===== config.mk =====
export PLATFORM = ihp-sg13g2
export DESIGN_NAME = sync_fifo
export DESIGN_NICKNAME = d
export VERILOG_FILES = /design/src/rtl/sync_fifo.sv
export SDC_FILE = /design/constraint.sdc
export NUM_CORES = 1
export LEC_CHECK = 0
export ABC_AREA = 0
export BUFFER_PORTS_ARGS = -buffer_cell sg13g2_buf_4
export CAP_MARGIN = 40
export CELL_PAD_IN_SITES_DETAIL_PLACEMENT = 1
export CELL_PAD_IN_SITES_GLOBAL_PLACEMENT = 1
export CORE_MARGIN = 30
export CORE_UTILIZATION = 36
export CTS_CLUSTER_DIAMETER = 120
export CTS_CLUSTER_SIZE = 5
export DETAILED_ROUTE_END_ITERATION = 8
export HOLD_SLACK_MARGIN = 0.15
export MAX_ROUTING_LAYER = Metal4
export PLACE_DENSITY = 0.68
export SETUP_SLACK_MARGIN = 0.4
export SLEW_MARGIN = 10
export SYNTH_ARGS = -nofsm -noshare
export SYNTH_HDL_FRONTEND = slang
export SYNTH_SLANG_ARGS = --single-unit

===== constraint.sdc =====
create_clock -name clk -period 1.2 [get_ports clk]
set_input_delay 0.06 -clock clk [delete_from_list [all_inputs] [get_ports clk]]
set_output_delay 0.06 -clock clk [all_outputs]
set_load 0.05 [all_outputs]

===== src/rtl/sync_fifo.sv =====
// Synchronous single-clock FIFO with registered occupancy count, threshold
// flags, sticky overflow/underflow errors and a selectable read mode:
// registered read (FWFT=0) or first-word-fall-through (FWFT=1).
module sync_fifo #(
   parameter int DATA_WIDTH = 8,
   parameter int ADDR_WIDTH = 4,
   parameter int AF_LEVEL   = 12,
   parameter int AE_LEVEL   = 2,
   parameter int FWFT       = 0
) (
   input  logic                  clk,
   input  logic                  rst_n,
   input  logic                  w_inc,
   input  logic [DATA_WIDTH-1:0] wr_data,
   input  logic                  r_inc,
   input  logic                  clr_err,
   output logic [DATA_WIDTH-1:0] rd_data,
   output logic                  full,
   output logic                  empty,
   output logic                  almost_full,
   output logic                  almost_empty,
   output logic [ADDR_WIDTH:0]   count,
   output logic                  overflow,
   output logic                  underflow
);

   localparam int                DEPTH   = 1 << ADDR_WIDTH;
   localparam logic [ADDR_WIDTH:0] DEPTH_C = (ADDR_WIDTH+1)'(DEPTH);
   localparam logic [ADDR_WIDTH:0] AF_C    = (ADDR_WIDTH+1)'(AF_LEVEL);
   localparam logic [ADDR_WIDTH:0] AE_C    = (ADDR_WIDTH+1)'(AE_LEVEL);
   localparam logic [ADDR_WIDTH:0] CNT_ONE = (ADDR_WIDTH+1)'(1);
   localparam logic [ADDR_WIDTH-1:0] PTR_ONE = ADDR_WIDTH'(1);

   logic [DATA_WIDTH-1:0] mem [DEPTH];
   logic [ADDR_WIDTH-1:0] wr_ptr;
   logic [ADDR_WIDTH-1:0] rd_ptr;
   logic [ADDR_WIDTH:0]   count_q;
   logic                  wr_acc;
   logic                  rd_acc;

   // Flags come only from the registered count, so no input reaches them
   // combinationally; acceptance is gated by those registered flags.
   assign full         = (count_q == DEPTH_C);
   assign empty        = (count_q == '0);
   assign almost_full  = (count_q >= AF_C);
   assign almost_empty = (count_q <= AE_C);
   assign count        = count_q;
   assign wr_acc       = w_inc & ~full;
   assign rd_acc       = r_inc & ~empty;

   // Storage is deliberately not reset; pointers/count define validity.
   always_ff @(posedge clk) begin
      if (wr_acc) begin
         mem[wr_ptr] <= wr_data;
      end
   end

   // Pointers wrap naturally at DEPTH because they are ADDR_WIDTH bits wide.
   always_ff @(posedge clk or negedge rst_n) begin
      if (!rst_n) begin
         wr_ptr <= '0;
         rd_ptr <= '0;
      end else begin
         if (wr_acc) wr_ptr <= wr_ptr + PTR_ONE;
         if (rd_acc) rd_ptr <= rd_ptr + PTR_ONE;
      end
   end

   // Occupancy: simultaneous accepted read and write leave it unchanged.
   always_ff @(posedge clk or negedge rst_n) begin
      if (!rst_n) begin
         count_q <= '0;
      end else begin
         case ({wr_acc, rd_acc})
            2'b10:   count_q <= count_q + CNT_ONE;
            2'b01:   count_q <= count_q - CNT_ONE;
            default: count_q <= count_q;
         endcase
      end
   end

   // Sticky error flags; a new error in the same cycle beats a clear.
   always_ff @(posedge clk or negedge rst_n) begin
      if (!rst_n) begin
         overflow  <= 1'b0;
         underflow <= 1'b0;
      end else begin
         if (w_inc && full)  overflow <= 1'b1;
         else if (clr_err)   overflow <= 1'b0;
         if (r_inc && empty) underflow <= 1'b1;
         else if (clr_err)   underflow <= 1'b0;
      end
   end

   generate
      if (FWFT != 0) begin : g_fwft
         // Head word is presented directly; zeros when nothing is stored.
         always_comb begin
            rd_data = empty ? '0 : mem[rd_ptr];
         end
      end else begin : g_reg
         logic [DATA_WIDTH-1:0] rd_data_q;

         // Output register captures the head word on each accepted read.
         always_ff @(posedge clk or negedge rst_n) begin
            if (!rst_n) begin
               rd_data_q <= '0;
            end else if (rd_acc) begin
               rd_data_q <= mem[rd_ptr];
            end
         end

         assign rd_data = rd_data_q;
      end
   endgenerate

endmodule


# Yosys cells after proc, flatten, opt, wreduce, memory -nomap -nowiden
# Memories as Yosys holds them, arrays and structs flattened. A register that Yosys moved wholly into a read port is not among the register bits.
# Cells that the tools add are included.
[classes]
n_eq_ne = 3
n_reduce_logical = 7
n_addsub = 4
n_lt_le_gt_ge = 2
mux = 6
bitwise = 4
[ops]
columns = ["op", "n"]
rows = [
  ["$pmux W5 S2", 1],
  ["$add A4 B1 Y4 const B", 2],
  ["$reduce_bool A2 Y1", 3],
  ["$add A5 B1 Y5 const B", 1],
  ["$eq A5 B5 Y1 const B", 1],
  ["$ge A5 B4 Y1 const B", 1],
  ["$le A5 B2 Y1 const B", 1],
  ["$logic_not A5 Y1", 1],
  ["$mux W1", 5],
  ["$sub A5 B1 Y5 const B", 1],
  ["$and A1 B1 Y1", 2],
  ["$eq A2 B1 Y1 const B", 1],
  ["$eq A2 B2 Y1 const B", 1],
  ["$logic_and A1 B1 Y1", 2],
  ["$not A1 Y1", 2],
  ["$logic_not A1 Y1", 1],
]
[word_totals]
reg_bits = 15
inputBits = 13
mem_bits_rw = 128
word_cells = 32
memories = 1
out_inout_bits = 19
[memory_table]
columns = ["memory", "depth", "word_bits", "read_ports", "rd_clocked_by_memory_dff", "wr", "line_no", "source"]
rows = [
  ["mem", 16, 8, 1, 1, 1, "34", "logic [DATA_WIDTH-1:0] mem [DEPTH];"],
]

# Logic depth before layout (Yosys ltp)
# Gate-level depths: netlist (run 1).
[logic_depth]
ltp_word = 5
depth_mapped = 7
ltp_nobuf = 4

# Worst setup path before layout (run 1)
# Ideal clock, no wire load.
[synth_path]
path_kind = "reg2reg"
from = "register count_q[3] (netlist: count[3])"
to = "memory mem[3][0]"
arrival_ns = 1.232
path_stages_with_launch = 8
n_path_buf = 3
required_ns = 1.078
slack_ns = -0.155
setup_ns = 0.122
synth_period_minus_slack_ns = 1.355
cell_sequence = "dfrbpq_1 -> buf_4 -> or4_1 -> buf_4 -> o21ai_1 -> nor4_2 -> buf_8 -> mux2_1"
[synth_between]
elab_chain_cells = 5
[synth_rtl]
columns = ["element", "line_no", "source"]
rows = [
  ["start, declared", "37", "logic [ADDR_WIDTH:0] count_q;"],
  ["start signal, assigned", "75", "2'b10: count_q <= count_q + CNT_ONE;"],
  ["start signal, assigned", "76", "2'b01: count_q <= count_q - CNT_ONE;"],
  ["start signal, assigned", "77", "default: count_q <= count_q;"],
  ["$eq A5 B5 Y1", "43", "assign full = (count_q == DEPTH_C);"],
  ["$not A1 Y1", "48", "assign wr_acc = w_inc & ~full;"],
  ["$and A1 B1 Y1", "48", ""],
  ["$mux W1", "53", "if (wr_acc) begin"],
  ["$mux W1 (implied by the code)", "54", "mem[wr_ptr] <= wr_data;"],
  ["end, declared", "34", ""],
]
# Every way passes these cells.

# Worst setup path in the final report (run 1)
[layout_path]
from = "input w_inc"
to = "memory mem[9][5]"
[layout_between]
elab_chain_cells = 3
[layout_rtl]
columns = ["element", "line_no", "source"]
rows = [
  ["start, declared", "13", "input logic w_inc,"],
  ["$and A1 B1 Y1", "48", ""],
  ["$mux W1", "53", ""],
  ["$mux W1 (implied by the code)", "54", ""],
]
# Every way passes these cells.

==> results of run 1 <==
-- kinds of logic (layout without fill, tap and decap cells) --
| family | count (synthesis) | count (layout) |
|---|---|---|
| compound gates | 27 | 27 |
| flops | 151 | 151 |
| mux | 176 | 176 |
| simple gates | 70 | 70 |
| xor+xnor | 11 | 11 |
| other cells | 1 | 128 |
| buf+inv | 64 | 210 |
-- layout by cell type, fill, tap and decap left out, drive strengths merged, types with 5 or more instances in the layout --
cell / n
mux2: 145
and4: 5
a21oi: 12
nand2: 5
buf: 183
a221oi: 8
dfrbpq: 151
inv: 14
mux4: 31
nor2b: 11
nor3: 5
nor2: 18
tiehi: 128
dlygate4sd3: 13
xnor2: 8
nand3: 13
-- per-stage QoR --
step	utilization, %	worst slack (ns)	setup TNS [ns]	instances	hold slack (ns)
2_1_floorplan	-	-0.06219	-1.737	627	0.1570
6_report	48.20	0.01931	0	773	0.1290
4_1_cts	47.36	0.04357	0	763	0.07662
3_5_place_dp	40.97	-0.09668	-0.8420	679	0.2597
5_1_grt	48.20	-0.05959	-0.4952	773	0.1472
3_3_place_gp	40.97	-0.03111	-0.2370	679	0.2603
-- flip-flops by register name, indices dropped and copies added (netlist names) --
name / cells
mem: 128
rd_data: 8
count: 5
rd_ptr: 4
wr_ptr: 4
overflow: 1
underflow: 1
-- power by group --
| part | total [µW] | switching [µW] | internal (µW) |
|---|---|---|---|
| clock | 5720 | 1750 | 3970 |
| combinational | 7170 | 2760 | 4410 |
| sequential | 11200 | 1020 | 10200 |
-- how the worst max path moves through the flow --
stage	start	endpoint	slack [ns]
2_1_floorplan	count[0]	mem[3][0]	-0.06
3_3_place_gp	count[0]	mem[3][2]	-0.03
3_5_place_dp	count[0]	mem[3][2]	-0.1
4_1_cts	count[3]	mem[9][5]	0.04
5_1_grt	count[3]	count[1]	-0.06
6_report	w_inc	mem[9][5]	0.02
-- repair_timing --
| action | CTS | global route |
|---|---|---|
| resized for setup | 61 | 30 |
| setup buffers | 14 | 9 |
| pin swaps | 14 | 7 |
| endpoints found under the hold margin | 158 | 13 |
| endpoints found under the setup margin | 164 | 164 |
| hold buffers | 12 | 2 |
-- cell type report --
cell class	count	area [µm²]	share of cell area, %
clock inverter	9	48.99	0.2844
clock buffer	49	1504	8.731
timing repair buffer	147	2281	13.24
sequential	151	7419	43.06
multi-input combinational	284	5019	29.13
inverter	5	27.22	0.1580
tie	128	929.0	5.392
-- layer usage --
layer / vias up / share of wire [%] / global-route usage, %
Metal5: - / 0 / -
Metal4: 0 / 1.2 / 0.1255
Metal3: 32 / 44 / 8.851
Metal2: 2129 / 55 / 13.39
Metal1: 2383 / - / -
-- critical path, delay by kind of cell --
family                 cells  cell delay (ns)
AOI/OAI and AO/OA          1             0.15
buffers and inverters      5             0.88
muxes                      1             0.14
and+or+nand+nor            1             0.20
==> results.txt, run 1 <==
- CP max stage cell: sg13g2_dlygate4sd3_1
- The worst setup path is launched from an input port.
- Dividing the detail-routed via count by the number of cells gives 5.878.
- Dividing the detail-routed wire length by the instance count gives 33.15 µm.
- At the end of routability-driven placement, the weighted congestion stood at 0.6151.
* Category of the worst setup path capture point: flop
* Post-synthesis share of cell area spent on xor and xnor gates: 1.233%
* Horizontal die dimension: 249.7 µm
- Number of endpoints failing setup at the final stage: 0
- After clock tree synthesis, the clock-pin slew on the worst setup and hold paths is 0.02 ns.
- Grt total ovfl: 0
- Final Hold Viols: 0
* Antenna violations before repair: 0
* Total global routing track utilization: 7.572%
* Area of the core: 35740 µm²
* Crit path max fanout: 6
- R2R Setup Slk: 0.03 ns
- Area grow syn2layout: 33.04%
- Drt drc: 0
- Die ar.: 62330 µm²
* Maximum number of pins on one net before global-route repair: 17
* IO buf count: 31
- The cell count after synthesis came out at 500.
- # IOs: 32
* Layout cell share with drive strength beyond 1: 21.35%
- Chain of cells forming the critical path: buf_4 -> dlygate4sd3_1 -> inv_1 -> a21oi_2 -> buf_8 -> nand3_1 -> buf_8 -> mux2_1
* Status: complete, but fails checks
- Critical Path AT: 1.43 ns
* CTS buffer count: 49
- Starting DRT DRC Count: 134
- For this design the static power due to leakage is 1.248 µW.
- The checks that failed: fanout limit.
* Tap cell count: 0
- After synthesis the cells add up to 12950 µm².
- The synthesized design contains 151 register bits.
- Filler instances: 2141
- The count of nets left with antenna violations once routing finished came out at 0.
- The number of global-route vias before repair was 5185.
* Wirelength, routed: 25620 µm
- CTS root buf: sg13g2_buf_8
- Slew HR: 90.56%
- For this run, the number of Yosys warnings is 1.
- Setup repair after global routing could not meet its margin everywhere.
- CP Class: in -> reg
- Most used cell along the critical path: sg13g2_buf_8
- The synthesized netlist devotes 2.381% of its cell area to compound gates.
- After synthesis, the largest area contributor takes up 57.13% of total cell area.
- Sum of Metal4 wire segment lengths after detailed routing: 315 µm
* Count leader, synth: sg13g2_dfrbpq_1
- After synthesis, the netlist uses 32 different library cells.
- Mean Syn Cell Area: 25.90 µm²
- Number of cells on the worst hold path: 6
- Htree depth: 5
- After layout, the design draws a total of 24110 µW.
* Vias after detailed routing: 4544
- The number of max-fanout violations in the final report came to 1.
* Global-route wire length before repair: 38750 µm
* Final HPWL DP: 17950 µm
- The number of max-slew violations in the final report came to 0.
* Top achievable clock speed: 847.0 MHz
- By area the synthesized netlist is led by sg13g2_dfrbpq_1, sg13g2_mux2_1, sg13g2_mux4_1, sg13g2_buf_2, sg13g2_buf_1.
* Largest area contributor in the synthesized netlist: sg13g2_dfrbpq_1
- Effective utilization at floorplan: 36.23%
* Final worst path period need: 1.181 ns
* Number of placement rows: 50
- Worst hold-check path type: in -> reg
* Synth top cells by count: sg13g2_dfrbpq_1, sg13g2_mux2_1, sg13g2_mux4_1
* Basic-gate share of the synthesized area counting and, or, nand and nor cells: 5.198%
- For the worst setup path, the data required time is 1.45 ns.
* Count of antenna diodes in the layout: 0
- Metal2 Routed Length: 14120 µm
* Worst Hold Path EP: wr_ptr[0]
- Sequential-to-total area share from yosys stat: 57.13%
* Summed area of non-filler cells in the final layout: 17230 µm²
- Worst r2r dst: count[2]
- For the pin with the worst max-slew slack, the measured transition is 0.2366 ns.
- The clock reaches the later pin of the worst-skew pair after 0.37 ns.
* Portion of netlist area occupied by mux cells: 29.44%
- Measured along the y axis, the die boundary spans 249.7 µm.
- The largest single stage delay on the critical path is 0.44 ns.
- CTS saw 151 sinks.
- The final layout contains 779 nets.
- The worst path uses 98.39% of the clock period.
* Number of iterations in the first detailed-routing pass: 4
- After synthesis, the largest family of logic cells by area is multiplexers.
* Start point of the worst min-delay path: w_inc
- For the final database, setup skew stands at 0.003535 ns.
- The routed design uses 11180 µm of Metal3 wire.
* Most common flop cell mapped by yosys: sg13g2_dfrbpq_1
* Clk buf depth: 3
* Critical register-to-register path startpoint: count[2]
- The number of cells on the worst reg-to-reg path is 7.
- Across the VDD grid, the largest voltage drop is 17230 µV.
- TritonCTS built the clock tree.
* Max Cap Viol: 0
- Areal power density over the cells: 1399 nW/µm²
* Total cell area at the placement stage: 14650 µm²
Power figures use the tool's default switching activity.
==> run 2: changes to the inputs <==
--- a/config.mk
+++ b/config.mk
@@ -16,9 +16,9 @@
 export CTS_CLUSTER_SIZE = 5
 export DETAILED_ROUTE_END_ITERATION = 8
 export HOLD_SLACK_MARGIN = 0.15
-export MAX_ROUTING_LAYER = Metal4
 export PLACE_DENSITY = 0.68
 export SETUP_SLACK_MARGIN = 0.4
+export SKIP_CTS_REPAIR_TIMING = 1
 export SLEW_MARGIN = 10
 export SYNTH_ARGS = -nofsm -noshare
 export SYNTH_HDL_FRONTEND = slang
==> run 2 against run 1 <==
The flow still finishes with violations (fanout limit). Die area unchanged. Sequential cell count unchanged. Non-clock buffer count is 2 lower. Global-route usage is 2.2 points lower. Hold slack better by 0.13 ns. Critical path depth did not move. Cell area decreased by 0.60%. Clock skew is 0.00091 ns higher.
==> results.txt, run 2 (synthesis gave the netlist of run 1 again) <==
- The number of global-route vias before repair came to 5051 (-2.6%).
- The via count is 4565 (+0.46%).
- Commonest non-fill, non-tap cell in the layout: sg13g2_mux2_1
* Final worst path period need: 1.189 ns (+0.008055 ns)
* Placer's final routability congestion estimate: 0.4979 (-19%)
* Htree depth: 5 (unchanged)
- The DRC marker count from the first detailed-route iteration is 140 (+4.5%).
- Peak ir drop on the vdd network: 17240 µV (about the same)
- CTS buffer count: 49 (unchanged)
- Slowest stage delay, CP: 0.45 ns (about the same)
- The number of placement rows is 50 (unchanged).
- Max Cap Viol: 0 (unchanged)
* Crit path max fanout: 8 (+2)
- In the layout the commonest cells are sg13g2_mux2_1, sg13g2_dfrbpq_1, sg13g2_tiehi.
* Flip-flop count of the largest register, all copies and words added: 128 (unchanged)
* # IOs: 32 (unchanged)
- The proportion of power drawn by the clock network was 24.0% (+0.3 points).
* Unrepaired setup endpoints after global routing: yes
* Critical Path AT: 1.44 ns (about the same)
* CTS root buf: sg13g2_buf_8
- Violated checks: fanout limit
- The antenna violation net count after detailed routing is 0 (unchanged).
- The cell count after placement came to 679 (unchanged).
- Final net count: 777 (-0.26%)
* Worst Skew: 0.004440 ns (+0.0009056 ns)
- The via-per-instance ratio is 5.921 (+0.72%).
- Clock sinks: 151 (unchanged)
- CP Class: in -> reg
- IO buf count: 31 (unchanged)
- Most used cell along the critical path: sg13g2_buf_4
- Part of the power in combinational logic: 29.2% (-0.5 points)
* Area grow syn2layout: 32.24%
- Slew HR: 90.65% (about the same)
- The net switching fraction of the power was 22.98% (about the same).
- Filler instances: 2135 (-0.28%)
- Leakage: 1.255 µW (+0.55%)
- The final period utilization is 99.06% (+0.67 points).
- The number of antenna cells inserted is 0 (unchanged).
- The fraction of layout instances using a drive strength above 1 is 21.27% (-0.074 points).
- Clk buf depth: 3 (unchanged)
- TritonCTS built the clock tree.
* Horizontal die dimension: 249.7 µm (unchanged)
- The clock transition time at the flip-flop clock pins of the worst setup and hold paths is 0.03 ns (about the same).
* Number of iterations in the first detailed-routing pass: 4 (unchanged)
* Grt total ovfl: 0 (unchanged)
* Tap cell count: 0 (unchanged)
- Final Hold Viols: 0 (unchanged)
* Global-route wire length before repair: 37810 µm (-2.4%)
- Total global routing track utilization: 5.375% (-2.2 points)
- Drt drc: 0 (unchanged)
* Wirelength, routed: 25420 µm (-0.78%)
- Data required, critical path: 1.45 ns (about the same)
- Switching pwr: 5501 µW (-0.61%)
* Register with the highest flop count: mem
* Non-filler cells in the finished layout: 771 (-0.26%)
* Startpoint class of the critical path: input port
- The initial cell density of the core is 36.23% (unchanged).
- The pin slew with the least headroom to its limit came to 0.2345 ns (-0.002135 ns).
- The number of max-fanout violations in the final report was 1 (unchanged).
- The worst hold path belongs to the class in -> async.
- The post-detailed-route wirelength per cell came to 32.97 µm (-0.52%).
- The final core utilization was 47.91% (-0.29 points).
* Final hold slack: 0.2617 ns (+0.1327 ns)
- Area of the core: 35740 µm² (unchanged)
- Clock latency reported for the late side of the worst-skew pair: 0.37 ns (about the same)
- The maximum number of pins on one net before global-route repair was 17 (unchanged).
* Cell-internal power: 18440 µW (-0.71%)
- On the critical path, the stage with the largest delay is an instance of sg13g2_dlygate4sd3_1.
- The fmax was 841.2 MHz (-0.68%).
- Walking the worst path, the cells encountered are buf_4 -> dlygate4sd3_1 -> inv_1 -> a21oi_2 -> buf_4 -> and4_1 -> buf_4 -> mux2_1.
- The number of max-slew violations in the final report came to 0 (unchanged).
- The flow ran to the end, but the final reports show violations.
- Die boundary height: 249.7 µm (unchanged)
- Die ar.: 62330 µm² (unchanged)
- The power density of the placed cells is 1398 nW/µm² (about the same).
- Relative contribution of sequential cells to total power: 46.8% (+0.3 points)
* Final HPWL DP: 17950 µm (unchanged)
- Category of the worst setup path capture point: flop
* Number of endpoints failing setup at the final stage: 0 (unchanged)
- The initial antenna violation count came to 0 (unchanged).
==> run 2: path summary, 6_finish.rpt <==
check	start	endpoint	slack, ns	cells past startpoint
setup reg to reg	count[2]	mem[9][1]	0.02	7
hold / removal	rst_n	rd_ptr[3]	0.26	2
setup / recovery	w_inc	mem[14][5]	0.01	8
min in group clk	wr_data[3]	mem[0][3]	0.28	3
hold reg to reg	count[0]	count[0]	0.31	1
max in group asynchronous	rst_n	rd_data[5]	0.64	3
==> run 2: power by group through the flow <==
stage | Combinational (µW) | Clock (µW) | Sequential [µW]
2_1_floorplan | 4620 | 0 | 11100
3_3_place_gp | 6170 | 0 | 11100
3_5_place_dp | 6300 | 0 | 11200
4_1_cts | 6380 | 5780 | 11200
5_1_grt | 7490 | 6010 | 11400
6_report | 7000 | 5740 | 11200
==> run 2: worst max-delay path: cells and delay by family <==
family,cells,cell delay (ns)
AND/OR/NAND/NOR,1,0.15
buffers and inverters,5,0.91
multiplexers,1,0.18
AO/OA/AOI/OAI,1,0.15
==> run 2: final cells by class <==
class / count / area [µm²] / share of cell area, %
sequential: 151 / 7419 / 43.32
multi-input combinational: 284 / 5010 / 29.25
timing repair buffer: 145 / 2186 / 12.77
clock buffer: 49 / 1504 / 8.784
tie: 128 / 929.0 / 5.425
clock inverter: 9 / 48.99 / 0.2861
inverter: 5 / 27.22 / 0.1589
==> run 2: routing by layer <==
metal | global-route usage [%] | up-vias | wire length [µm]
Metal2 | 12.93 | 2138 | 13850
Metal4 | 0.1255 | 0 | 351
Metal3 | 8.868 | 45 | 11220
Metal5 | 0 | - | 0
Metal1 | - | 2382 | -
==> run 2: per-stage QoR <==
stage	setup TNS, ns	setup slack [ns]	power [µW]	area [µm²]
finish	0	0.01125	23940	17120
global route	-2.344	-0.05723	24920	17120
CTS	-1.337	-0.1109	23350	16200
detailed placement	-0.8420	-0.09668	17530	14650
global placement	-0.2370	-0.03111	17280	14650
floorplan	-1.737	-0.06219	15710	14000
==> run 3: changes to the inputs <==
--- a/config.mk
+++ b/config.mk
@@ -11,12 +11,12 @@
 export CELL_PAD_IN_SITES_DETAIL_PLACEMENT = 1
 export CELL_PAD_IN_SITES_GLOBAL_PLACEMENT = 1
 export CORE_MARGIN = 30
-export CORE_UTILIZATION = 36
+export CORE_UTILIZATION = 47
 export CTS_CLUSTER_DIAMETER = 120
 export CTS_CLUSTER_SIZE = 5
 export DETAILED_ROUTE_END_ITERATION = 8
 export HOLD_SLACK_MARGIN = 0.15
-export PLACE_DENSITY = 0.68
+export PLACE_DENSITY_LB_ADDON = 0.1
 export SETUP_SLACK_MARGIN = 0.4
 export SKIP_CTS_REPAIR_TIMING = 1
 export SLEW_MARGIN = 10
==> run 3 against run 2 <==
The flow finishes with violations (fanout limit, setup timing). Count of clock-buffer cells in the layout increased by 1. Sequential power about the same. Register-to-register slack got worse by 0.09 ns. First-iteration DRC count increased by 26%. Wire length decreased by 2.5%. Worst setup slack got worse by 0.083 ns. Sequential share of layout area decreased by 0.23 points. Cell area increased by 0.46%. Via count decreased by 0.85%. Core utilization increased by 16 points. Die area decreased by 18%. Critical path type unchanged. Critical endpoint is now mem[13][2]. Largest cell class unchanged. Largest power group unchanged. Highest routed layer unchanged.
==> results.txt, run 3 (synthesis gave the netlist of run 1 again) <==
- The run finished, with violations left.
* Violated checks: fanout limit, setup timing
- The worst hold slack across all endpoints came to 0.2701 ns (+0.008419 ns).
- The maximum clock skew at final layout was 0.009268 ns (+0.004828 ns).
- The number of placement rows came to 43 (-14%).
- Wirelength, routed: 24800 µm (-2.5%)
* Via count of the first global-routing pass: 4932 (-2.4%)
- The top cell types in the final layout, fill and taps aside, are sg13g2_mux2_1, sg13g2_dfrbpq_1, sg13g2_tiehi.
- The number of maximum-capacitance constraint violations was 0 (unchanged).
- STA classifies the critical path endpoint as a flop.
- Count of antenna diodes in the layout: 0 (unchanged)
* Die ar.: 51070 µm² (-18%)
* Antenna violations before repair: 0 (unchanged)
* Unrepaired setup endpoints after global routing: yes
- The initial cell density of the core was 48.11% (+12 points).
- The worst register-to-register path begins at count[3].
* Commonest non-fill, non-tap cell in the layout: sg13g2_mux2_1
- The DRC marker count from the first detailed-route iteration was 177 (+26%).
- The total grt overflow is 0 (unchanged).
- Final worst path period share: 105.9% (+6.9 points)
- The final hold violation count was 0 (unchanged).
- The via-per-instance ratio is 5.863 (-0.98%).
- Slew HR: 90.92% (+0.27 points)
- The path with the worst hold slack has its endpoint at mem[8][4].
- Clock transition time at the flip-flop clock pins of the worst setup and hold paths: 0.02 ns (about the same)
* Crit path max fanout: 8 (unchanged)
- IO buf count: 31 (unchanged)
* Clk buf depth: 3 (unchanged)
- The worst register-to-register path ends at mem[2][0].
* Total global routing track utilization: 6.469% (+1.1 points)
* # IOs: 32 (unchanged)
- Number of iterations in the first detailed-routing pass: 4 (unchanged)
* Clock sinks: 151 (unchanged)
- Final count of pins violating max slew: 0 (unchanged)
- The final number of setup-violating endpoints is 85 (+85).
* Die boundary height: 226.0 µm (-9.5%)
- Layout cell share with drive strength beyond 1: 20.08% (-1.2 points)
- Maximum number of pins on one net before global-route repair: 17 (unchanged)
* Tap cell count: 0 (unchanged)
* Summed area of non-filler cells in the final layout: 17200 µm² (+0.46%)
- Compared with the post-synthesis result, the final layout area differs by 32.84%.
- The routability congestion estimate from global placement is 0.4967 (-0.24%).
- The final worst slack is -0.07134 ns (-0.08260 ns).
* Final worst path period need: 1.271 ns (+0.08260 ns)
* Average wire per standard cell: 32.12 µm (-2.6%)
- Final net count: 777 (unchanged)
* Max-fanout violation count: 1 (unchanged)
- R2R Setup Slk: -0.07 ns (-0.09 ns)
- CP Class: in -> reg
- CTS tree: done
* Worst hold-check path type: in -> reg
- Number of cells on the worst hold path: 3
- Vias after detailed routing: 4526 (-0.85%)
* CTS root buf: sg13g2_buf_8
- The startpoint identified for the worst hold timing path is wr_data[4].
- The standard cell core area is 26920 µm² (-25%).
* Remaining number of nets flagged by the antenna check after routing: 0 (unchanged)
- The global-route wire length before repair was 36970 µm (-2.2%).
- The number of levels in the clock H-tree was 5 (unchanged).
- The static power due to leakage was 0.6996 µW (-44%).
- Critical Path AT: 1.52 ns (+0.08 ns)
- The power density of the placed cells is 1403 nW/µm² (+0.37%).
* Total cell area at the placement stage: 14780 µm² (+0.94%)
- The pin slew with the least headroom to its limit is 0.2277 ns (-0.006813 ns).
* Data required, critical path: 1.44 ns (about the same)
- Final HPWL DP: 17690 µm (-1.4%)
- The insertion delay of the later-clocked pin in the worst-skew pair is 0.37 ns (about the same).
- CTS buffer count: 49 (unchanged)
- The number of cells on the worst reg-to-reg path was 7 (unchanged).
- The post-layout instance count excluding filler cells came to 772 (+0.13%).
- Top achievable clock speed: 786.6 MHz (-6.5%)
- The total DRC errors in the routed layout was 0 (unchanged).
* Startpoint class of the critical path: input port
* Peak ir drop on the vdd network: 36400 µV (+110%)
- More flip-flops sit in one register than any other, and that register is mem.
- Flip-flop count of the largest register, all copies and words added: 128 (unchanged)
* Filler instances: 1421 (-33%)
* Total instance count after detailed placement: 681 (+0.29%)
- The die width is 226.0 µm (-9.5%).
run 3: worst max-delay path, stage by stage:
cell and delay, ns:
sg13g2_buf_4 0.06, sg13g2_dlygate4sd3_1 0.44, sg13g2_inv_1 0.15, sg13g2_a21oi_2 0.17
sg13g2_buf_4 0.17, sg13g2_and4_1 0.14, sg13g2_buf_4 0.14, sg13g2_mux2_1 0.19
run 3: per-stage QoR:
step	setup TNS (ns)	setup WS (ns)	power, µW	utilization, %
3_5_place_dp	-10.83	-0.1560	17700	54.92
2_1_floorplan	-1.737	-0.06219	15710	-
6_report	-2.223	-0.07134	24140	63.91
5_1_grt	-11.53	-0.1610	25170	63.91
4_1_cts	-11.72	-0.1692	23510	60.72
3_3_place_gp	-6.261	-0.1037	17490	54.92
run 3: cell type report:
cell class / count / area, µm² / share of cell area [%]
Timing Repair Buffer: 145 / 2275 / 13.23
Clock inverter: 9 / 48.99 / 0.2848
Sequential cell: 151 / 7414 / 43.10
Tie cell: 128 / 929.0 / 5.400
Clock buffer: 50 / 1511 / 8.786
Inverter: 5 / 27.22 / 0.1582
Multi-Input combinational cell: 284 / 4997 / 29.05
run 3: worst max path at each step:
stage | to | startpoint | cells past startpoint | slack [ns]
4_1_cts | mem[2][0] | count[3] | 7 | -0.17
3_3_place_gp | mem[13][2] | count[2] | 7 | -0.10
6_report | mem[13][2] | w_inc | 8 | -0.07
5_1_grt | mem[2][2] | count[1] | 7 | -0.16
3_5_place_dp | mem[2][0] | count[3] | 7 | -0.16
2_1_floorplan | mem[3][0] | count[0] | 7 | -0.06
run 3: per-layer routing:
metal	GRT usage [%]	part of all wire (%)	up-vias	wire length, µm
Metal1	-	-	2372	-
Metal2	15.84	54	2122	13470
Metal3	10.54	45	32	11090
Metal4	0.05124	0.95	0	236
Metal5	0	0	-	0
run 3: power breakdown:
group | total [µW] | internal [µW] | switching [µW]
sequential | 11100 | 10200 | 933
clock | 5740 | 3980 | 1760
combinational | 7280 | 4450 | 2830
